<file path="config.mk">
export PLATFORM = asap7
export DESIGN_NAME = mbi_cfg_seq
export DESIGN_NICKNAME = d
export VERILOG_FILES = /design/src/rtl/mbi_cfg_seq.sv
export SDC_FILE = /design/constraint.sdc
export NUM_CORES = 1
export LEC_CHECK = 0
export BUFFER_PORTS_ARGS = -buffer_cell BUFx2_ASAP7_75t_R
export CORE_MARGIN = 1.2
export CORE_UTILIZATION = 40
export CORNER = TC
export CTS_CLUSTER_DIAMETER = 40
export DETAILED_ROUTE_END_ITERATION = 6
export SYNTH_ARGS = -nofsm -noshare
export SYNTH_HDL_FRONTEND = slang
export SYNTH_SLANG_ARGS = --single-unit
</file>
<file path="constraint.sdc">
# times in ps, capacitances in fF
create_clock -name CLK -period 230 [get_ports CLK]
set_clock_uncertainty 5 [all_clocks]
set_input_delay 34.5 -clock CLK [delete_from_list [all_inputs] [get_ports CLK]]
set_output_delay 34.5 -clock CLK [all_outputs]
set_load 5 [all_outputs]
</file>
<file path="src/rtl/mbi_cfg_seq.sv">
// mbi_cfg_seq: programs NUM_CFG LED-driver config words as PREA/RCFG command pairs with timeout, retry and abort
module mbi_cfg_seq #(
  parameter int NUM_CFG     = 3,
  parameter int ADDR_W      = 3,
  parameter int PREA_EN     = 1,
  parameter int TIMEOUT_CYC = 1024,
  parameter int MAX_RETRY   = 2
) (
  input  logic              CLK,
  input  logic              RESET,
  input  logic              REQUEST_IN,
  input  logic              ABORT,
  input  logic              IF_READY,
  input  logic              CMD_DONE,
  output logic [ADDR_W-1:0] CFG_WORD_ADDR,
  output logic              REQUEST_TO_SEND_PREA_CMD,
  output logic              REQUEST_TO_SEND_RCFG_CMD,
  output logic              READY,
  output logic              ACTIVE,
  output logic              DONE,
  output logic              ERROR,
  output logic [3:0]        RETRY_CNT
);
  localparam int WW = TIMEOUT_CYC > 1 ? $clog2(TIMEOUT_CYC) : 1;
  localparam int RW = $clog2(MAX_RETRY + 2);
  localparam logic [ADDR_W-1:0] LAST     = ADDR_W'(NUM_CFG - 1);
  localparam logic [WW-1:0]     TMO_LAST = WW'(TIMEOUT_CYC > 0 ? TIMEOUT_CYC - 1 : 0);
  localparam logic [RW-1:0]     RMAX     = RW'(MAX_RETRY);
  typedef enum logic [2:0] {
    S_IDLE, S_PREA, S_WAIT_PREA, S_RCFG, S_WAIT_RCFG, S_DONE, S_FAIL
  } state_t;
  localparam state_t S_START = PREA_EN != 0 ? S_PREA : S_RCFG;
  state_t            r_state;
  logic [ADDR_W-1:0] r_idx;
  logic [WW-1:0]     r_wait_cnt;
  logic [RW-1:0]     r_retry_reg;
  logic [3:0]        r_retry_cnt;
  logic              r_prea;
  logic              r_rcfg;
  logic              r_ready;
  logic              r_active;
  logic              r_done;
  logic              r_error;
  logic              w_tmo;
  assign w_tmo                    = (TIMEOUT_CYC != 0) && (r_wait_cnt == TMO_LAST);
  assign CFG_WORD_ADDR            = r_idx;
  assign REQUEST_TO_SEND_PREA_CMD = r_prea;
  assign REQUEST_TO_SEND_RCFG_CMD = r_rcfg;
  assign READY                    = r_ready;
  assign ACTIVE                   = r_active;
  assign DONE                     = r_done;
  assign ERROR                    = r_error;
  assign RETRY_CNT                = r_retry_cnt;
  // sequencer: walks the index down from NUM_CFG-1, one command pair per word; abort beats done/timeout, done beats timeout
  always_ff @(posedge CLK or posedge RESET) begin
    if (RESET) begin
      r_state     <= S_IDLE;
      r_idx       <= LAST;
      r_wait_cnt  <= '0;
      r_retry_reg <= '0;
      r_retry_cnt <= '0;
      r_prea      <= 1'b0;
      r_rcfg      <= 1'b0;
      r_ready     <= 1'b1;
      r_active    <= 1'b0;
      r_done      <= 1'b0;
      r_error     <= 1'b0;
    end else begin
      r_prea <= 1'b0;
      r_rcfg <= 1'b0;
      r_done <= 1'b0;
      if (ABORT && r_state != S_IDLE) begin
        r_state  <= S_IDLE;
        r_ready  <= 1'b1;
        r_active <= 1'b0;
      end else begin
        case (r_state)
          S_IDLE: if (REQUEST_IN) begin
            r_state     <= S_START;
            r_ready     <= 1'b0;
            r_active    <= 1'b1;
            r_idx       <= LAST;
            r_error     <= 1'b0;
            r_retry_cnt <= '0;
            r_retry_reg <= '0;
          end
          S_PREA: if (IF_READY) begin
            r_prea     <= 1'b1;
            r_state    <= S_WAIT_PREA;
            r_wait_cnt <= '0;
          end
          S_RCFG: if (IF_READY) begin
            r_rcfg     <= 1'b1;
            r_state    <= S_WAIT_RCFG;
            r_wait_cnt <= '0;
          end
          S_WAIT_PREA, S_WAIT_RCFG: begin
            r_wait_cnt <= r_wait_cnt + WW'(1);
            if (CMD_DONE) begin
              if (r_state == S_WAIT_PREA) r_state <= S_RCFG;
              else if (r_idx != '0) begin
                r_idx       <= r_idx - ADDR_W'(1);
                r_retry_reg <= '0;
                r_state     <= S_START;
              end else begin
                r_state <= S_DONE;
                r_done  <= 1'b1;
              end
            end else if (w_tmo) begin
              if (r_retry_reg < RMAX) begin
                r_retry_reg <= r_retry_reg + RW'(1);
                r_retry_cnt <= r_retry_cnt + {3'b0, r_retry_cnt != 4'hF};
                r_state     <= S_START;
              end else begin
                r_state <= S_FAIL;
                r_error <= 1'b1;
              end
            end
          end
          S_DONE, S_FAIL: begin
            r_state  <= S_IDLE;
            r_ready  <= 1'b1;
            r_active <= 1'b0;
          end
          default: r_state <= S_IDLE;
        endcase
      end
    end
  end
endmodule

</file>
== Yosys cells after proc, flatten, opt, wreduce, memory -nomap -nowiden ==
Cells that the tools add are included.

* Add/sub/neg operators: 4
* Magnitude comparators: 1
* Eq/ne operators: 25
* Mux-type cells: 49
* Bitwise logic cells: 1
* Reductions and logical operators: 17

{| class="wikitable"
|+ Operator list
! kind !! count
|-
| $mux W3 || 13
|-
| $ne A3 B3 Y1 const B || 7
|-
| $pmux W10 S2 || 1
|-
| $reduce_and A6 Y1 || 3
|-
| $mux W1 || 17
|-
| $mux W4 || 4
|-
| $ne A2 B2 Y1 const B || 8
|-
| $mux W2 || 6
|-
| $pmux W3 S4 || 1
|-
| $add A10 B1 Y10 const B || 1
|-
| $eq A10 B10 Y1 const B || 1
|-
| $mux W10 || 1
|-
| $eq A3 B3 Y1 const B || 3
|-
| $reduce_bool A3 Y1 || 3
|-
| $ne A4 B4 Y1 const B || 2
|-
| $pmux W4 S2 || 1
|-
| $reduce_and A7 Y1 || 1
|-
| $eq A3 B2 Y1 const B || 2
|-
| $pmux W1 S2 || 3
|-
| $pmux W3 S2 || 1
|-
| $reduce_or A2 Y1 || 3
|-
| $add A4 B1 Y4 || 1
|-
| $pmux W2 S2 || 1
|-
| $reduce_and A4 Y1 || 1
|-
| other kinds (11) || 12
|}

* Bits in registers: 28
* Input bits: 6
* Output and inout port bits: 13
* Word-level logic and storage cells: 108

== Depth between registers and ports, before layout ==
* Depth after elaboration: 6
* Mapped depth: 7
* Gate-level depth less buffers: 5

== Worst setup path before layout ==
No wires, ideal clock.

* Kind: reg2reg
* From: reg r_state[2]
* To: reg r_retry_cnt[1] (netlist: RETRY_CNT[1])
* Setup time: 19.0 ps
* Arrival: 244.4 ps
* Data required time: 206.0 ps
* Slack: -38.3 ps
* Cell stages (with the launch flop): 7
* Buffers on the path: 2
* Clock period less this slack: 268.3 ps
* Path through: DFFASRHQNx1 -> BUFx3 -> AO21x1 -> OA211x2 -> BUFx3 -> NAND2x1 -> OA22x2

* Word-level cells in the longest chain between the ends: 4
* Elaborated cells between the ends (all ways): 14
* Classes of those cells: eq/ne: 6; mux: 1; bitwise: 1; reduce/logical: 6

{| class="wikitable"
|+ RTL lines
! what !! RTL line !! source
|-
| from (decl) || 33 || <nowiki>state_t r_state;</nowiki>
|-
| from (signal assigned) || 57 || <nowiki>r_state <= S_IDLE;</nowiki>
|-
| from (signal assigned) || 73 || <nowiki>r_state <= S_IDLE;</nowiki>
|-
| from (signal assigned) || 79 || <nowiki>r_state <= S_START;</nowiki>
|-
| $eq A3 B2 Y1, or another cell as far along || 77 || <nowiki>case (r_state)</nowiki>
|-
| $reduce_or A2 Y1 / $logic_and A1 B1 Y1 (equally long branches) || 77, 72 ||
|-
| $ne A2 B2 Y1 (no line), or another cell as far along || - ||
|-
| $reduce_and A6 Y1 (no line) || - ||
|-
| to (signal assigned) || 112 || <nowiki>r_retry_cnt <= r_retry_cnt + {3'b0, r_retry_cnt != 4'hF};</nowiki>
|-
| to (decl) || 37 || <nowiki>logic [3:0] r_retry_cnt;</nowiki>
|}

Several ways; a longest one is shown, not always the timed one.
A chain may end at the register's enable or synchronous reset.

== Final worst setup path ==
* From: reg r_wait_cnt[7]
* To: reg r_retry_cnt[2] (netlist: RETRY_CNT[2])

* Word-level cells in the longest chain between the ends: 3

{| class="wikitable"
|+ RTL lines
! what !! RTL line !! source
|-
| from (decl) || 35 || <nowiki>logic [WW-1:0] r_wait_cnt;</nowiki>
|-
| from (signal assigned) || 98 || <nowiki>r_wait_cnt <= r_wait_cnt + WW'(1);</nowiki>
|-
| $eq A10 B10 Y1 || 45 || <nowiki>assign w_tmo = (TIMEOUT_CYC != 0) && (r_wait_cnt == TMO_LAST);</nowiki>
|-
| $ne A2 B2 Y1 (no line) || - ||
|-
| $reduce_and A6 Y1 (no line) || - ||
|}

Every way passes these cells.

==> metrics.txt <==
# TYPE chip_impl_metric gauge
chip_impl_info{name="status",value="finished, violations left"} 1
chip_impl_info{name="violations",value="negative setup slack"} 1
chip_impl_info{name="mostFrequentLayoutCell",value="BUFx3_ASAP7_75t_R"} 1
chip_impl_metric{name="drt-initial-drc-count",unit=""} 33
chip_impl_info{name="worst_hold_path_type",value="input pin to async pin"} 1
chip_impl_metric{name="yosys_warnings",unit=""} 1
chip_impl_metric{name="globalRoute.totalOverflow",unit=""} 0
chip_impl_info{name="crit_path_cell_trace",value="OR4x1, OR3x2, OAI21x1, AND4x1, OA22x2"} 1
chip_impl_metric{name="placement.cell_area",unit="um2"} 32.6
chip_impl_metric{name="min_period_over_period",unit=""} 1.16
chip_impl_metric{name="yosys.area.top_type_share",unit=""} 0.420
chip_impl_metric{name="m3RoutedLength",unit="um"} 259
chip_impl_metric{name="p_sw",unit="W"} 0.000283
chip_impl_metric{name="die-area",unit="um2"} 107
chip_impl_metric{name="m2_routed_length",unit="um"} 221
chip_impl_metric{name="worstRegToRegCells",unit=""} 5
chip_impl_metric{name="finalSetupViolations",unit=""} 22
chip_impl_metric{name="multi_input_comb_area",unit="um2"} 13.0
chip_impl_metric{name="pwr_density_cell",unit="mW/mm2"} 19400
chip_impl_metric{name="count_of_buffers_from_port_buffering",unit=""} 18
chip_impl_info{name="setup.worst_path.end_class",value="register"} 1
chip_impl_metric{name="max_slew_margin",unit=""} 0.709
chip_impl_metric{name="fin_cells",unit=""} 334
chip_impl_metric{name="gr-usage-all-layers",unit=""} 0.0608
chip_impl_info{name="start_kind",value="register"} 1
chip_impl_metric{name="finalWirelength",unit="um"} 531
chip_impl_metric{name="yosys.area_share.adder",unit=""} 0.00519
chip_impl_info{name="final_cell_mix",value="BUFx3_ASAP7_75t_R (44), DFFASRHQNx1_ASAP7_75t_R (28), TIEHIx1_ASAP7_75t_R (28), INVx1_ASAP7_75t_R (23), BUFx2_ASAP7_75t_R (22)"} 1
chip_impl_metric{name="cts_num_sinks",unit=""} 28
chip_impl_metric{name="pwr-share-clk",unit=""} 0.082
chip_impl_metric{name="internal_power",unit="W"} 0.000390
chip_impl_metric{name="synth-seq-area-share",unit=""} 0.420
chip_impl_info{name="clock_tree_from_tritoncts",value="built"} 1
chip_impl_metric{name="filler_cell_count",unit=""} 344
chip_impl_metric{name="post-place-cells",unit=""} 316
chip_impl_metric{name="largest_register_ff_count",unit=""} 10
chip_impl_metric{name="p_leak",unit="nW"} 30.2
chip_impl_metric{name="vias",unit=""} 2046
chip_impl_metric{name="drtPass1Iterations",unit=""} 3
chip_impl_info{name="unrepaired_setup_endpoints_after_global_routing",value="true"} 1
chip_impl_metric{name="cts_buffers",unit=""} 3
chip_impl_metric{name="netSwitchingFraction",unit=""} 0.421
chip_impl_metric{name="layout-drive-gt1-share",unit=""} 0.460
chip_impl_metric{name="via_count_of_the_first_global_routing_pass",unit=""} 1923
chip_impl_metric{name="maxSlewViolCount",unit=""} 0
chip_impl_metric{name="die-height",unit="um"} 10.3
chip_impl_metric{name="io-pin-count",unit=""} 19
chip_impl_metric{name="drt.antenna.violating_nets",unit=""} 0
chip_impl_metric{name="synth_simple_gate_area_frac",unit=""} 0.238
chip_impl_metric{name="post-layout-total-power",unit="W"} 0.000673
chip_impl_metric{name="max_vdd_drop",unit="mV"} 3.68
chip_impl_metric{name="placement.setup.worst_slack",unit="ps"} -31.6
chip_impl_metric{name="cts.reportedPaths.clkPinSlew",unit="ps"} 46
chip_impl_metric{name="seq_power_share",unit=""} 0.256
chip_impl_metric{name="syn-instance-count",unit=""} 180
chip_impl_metric{name="cp_data_arrival_time",unit="ps"} 298
chip_impl_metric{name="timing_worst_slew_pin_value",unit="ps"} 93.1
chip_impl_metric{name="cts_htree_levels",unit=""} 1
chip_impl_metric{name="fp-row-count",unit=""} 28
chip_impl_metric{name="synth-compound-area-share",unit=""} 0.247
chip_impl_metric{name="viasPerCell",unit=""} 6.13
chip_impl_metric{name="min_period",unit="ps"} 266
chip_impl_metric{name="core_ar",unit="um2"} 59.6
chip_impl_info{name="netlist_top_cells_area",value="DFFASRHQNx1_ASAP7_75t_R (42%), AO21x1_ASAP7_75t_R (5.5%), OA211x2_ASAP7_75t_R (4.6%), INVx1_ASAP7_75t_R (4.5%), AND3x1_ASAP7_75t_R (4.2%)"} 1
chip_impl_metric{name="initial_core_util",unit=""} 0.424
chip_impl_metric{name="synth_xor_xnor_area_share",unit=""} 0.0133
chip_impl_metric{name="yosys.cell_types.count",unit=""} 38
chip_impl_metric{name="wl_m4",unit="um"} 38
chip_impl_info{name="cts_root_buf",value="BUFx2_ASAP7_75t_R"} 1
chip_impl_metric{name="syn_to_final_growth",unit="%"} 37.5
chip_impl_metric{name="gpl_wtd_cong",unit=""} 0.532
chip_impl_metric{name="max-clock-path-buffers",unit=""} 2
chip_impl_metric{name="syn_avg_cell_area",unit="um2"} 0.140
chip_impl_metric{name="post_synth_design_cell_area",unit="um2"} 25.3
chip_impl_metric{name="seq_area",unit="um2"} 10.6
chip_impl_metric{name="ys_ff_latch",unit=""} 28
chip_impl_info{name="top_register",value="r_wait_cnt"} 1
chip_impl_info{name="post-synth-top-area-cell",value="DFFASRHQNx1_ASAP7_75t_R"} 1
chip_impl_metric{name="design_area",unit="um2"} 34.7
chip_impl_metric{name="critPathMaxStageDelay",unit="ps"} 70
chip_impl_metric{name="crit_required",unit="ps"} 262
chip_impl_metric{name="cp_max_fo",unit=""} 4
chip_impl_metric{name="antenna_cells",unit=""} 0
chip_impl_metric{name="hold_violations",unit=""} 0
chip_impl_metric{name="clock_latency",unit="ps"} 52
chip_impl_metric{name="maxClockFrequency",unit="MHz"} 3760
chip_impl_metric{name="grt_first_pass_wirelength",unit="um"} 863
chip_impl_metric{name="power.share.combinational",unit=""} 0.663
chip_impl_info{name="timing.critical_path.slowest_stage_cell",value="DFFASRHQNx1_ASAP7_75t_R"} 1
chip_impl_info{name="largest_family_of_logic_cells_by_synthesized_area",value="compound AO/OA/AOI/OAI gates"} 1
chip_impl_metric{name="drc_violations",unit=""} 0
chip_impl_metric{name="grt_start_max_net_pins",unit=""} 16
chip_impl_metric{name="smallest_setup_slack_after_layout",unit="ps"} -36.0
chip_impl_metric{name="nets",unit=""} 286
chip_impl_metric{name="chipWidth",unit="um"} 10.3
chip_impl_metric{name="detailed_place_hpwl",unit="um"} 401
chip_impl_info{name="worstSetupPathType",value="register to register"} 1
chip_impl_metric{name="maxCapViolCount",unit=""} 0
chip_impl_metric{name="drt-wirelength-per-cell",unit="um"} 1.59
## worst paths after layout
kind                                           startpoint                         to  slack (ps)
worst max-delay path            r_wait_cnt[7]$_DFFE_PP0P_   RETRY_CNT[2]$_DFFE_PP0P_         -36
worst min-delay path                                RESET  r_wait_cnt[1]$_DFFE_PP0P_           4
worst max register to register  r_wait_cnt[7]$_DFFE_PP0P_   RETRY_CNT[2]$_DFFE_PP0P_         -36
worst min register to register          READY$_DFFE_PP1P_          READY$_DFFE_PP1P_          51
max in group asynchronous                           RESET     r_state[2]$_DFFE_PP0P_         135
min in group CLK                                 CMD_DONE             DONE$_DFF_PP0_          10
## critical path, delay by kind of cell, from the launching register on
kind | cells | cell delay, ps
compound gates | 2 | 48
flops | 1 | 70
simple gates | 3 | 126
## through the flow
| stage | hold WS [ps] | TNS [ps] | utilization |
|---|---|---|---|
| 2_1_floorplan | 31.1 | -541 | - |
| 3_3_place_gp | 52.9 | -481 | 0.547 |
| 3_5_place_dp | 53.4 | -519 | 0.547 |
| 4_1_cts | 4.13 | -537 | 0.577 |
| 5_1_grt | 4.61 | -706 | 0.583 |
| 6_report | 4.28 | -546 | 0.583 |
## power groups by stage
stage	combinational [W]	clock [W]	sequential, W
3_3_place_gp	0.000392	0	0.000179
6_report	0.000446	0.0000549	0.000172
3_5_place_dp	0.000392	0	0.000179
2_1_floorplan	0.000281	0	0.000183
5_1_grt	0.000466	0.0000593	0.000174
4_1_cts	0.000433	0.0000565	0.000173
## logic make-up after synthesis
group / Yosys count
fa+ha+maj: 1
xor+xnor: 2
compound gates: 57
simple gates: 58
flops: 28
other cells: 1
buf+inv: 33
## what timing repair did
item / CTS / global route
hold endpoints to repair: 5 / 0
pin swaps: 28 / 11
hold buffers: 1 / 0
endpoints found under the setup margin: 25 / 27
setup buffers: 11 / 4
gates resized for setup: 12 / 1
## synth_stat cells
library cell	n
OR3x1_ASAP7_75t_R	8
AND2x2_ASAP7_75t_R	4
NOR3x2_ASAP7_75t_R	1
DFFASRHQNx1_ASAP7_75t_R	28
BUFx6f_ASAP7_75t_R	3
NAND2x2_ASAP7_75t_R	1
OAI22x1_ASAP7_75t_R	1
NOR3x1_ASAP7_75t_R	1
OR3x2_ASAP7_75t_R	2
AO21x1_ASAP7_75t_R	16
XNOR2x2_ASAP7_75t_R	1
AND3x1_ASAP7_75t_R	12
OR4x1_ASAP7_75t_R	3
NAND2x1_ASAP7_75t_R	5
AND5x2_ASAP7_75t_R	1
AND5x1_ASAP7_75t_R	1
AND3x2_ASAP7_75t_R	2
AND2x4_ASAP7_75t_R	1
MAJx2_ASAP7_75t_R	1
AND4x1_ASAP7_75t_R	4
INVx1_ASAP7_75t_R	26
AO32x1_ASAP7_75t_R	3
XOR2x1_ASAP7_75t_R	1
BUFx3_ASAP7_75t_R	3
OA211x2_ASAP7_75t_R	10
AOI21x1_ASAP7_75t_R	5
OA22x2_ASAP7_75t_R	3
AO21x2_ASAP7_75t_R	2
AND4x2_ASAP7_75t_R	1
OR2x2_ASAP7_75t_R	5
OA21x2_ASAP7_75t_R	7
AND3x4_ASAP7_75t_R	1
AO22x1_ASAP7_75t_R	1
AOI211x1_ASAP7_75t_R	1
NOR2x1_ASAP7_75t_R	5
INVx2_ASAP7_75t_R	1
OAI21x1_ASAP7_75t_R	8
TIEHIx1_ASAP7_75t_R	1
## per-layer routing
layer / track usage / share of wire / vias up
M1: - / - / 800
M2: 0.141 / 0.42 / 1141
M3: 0.124 / 0.49 / 90
M4: 0.0133 / 0.072 / 15
M5: 0.0169 / 0.023 / 0
M6: 0 / 0 / 0
M7: 0 / 0 / -
## final cells by class
cell class,count,area share
sequential,28,0.305
tap,56,0.0470
clock buffer,3,0.00629
inverter,27,0.0365
timing repair buffer,74,0.196
tie,28,0.0352
multi-input combinational,118,0.373
(Power assumes the default switching activity.)
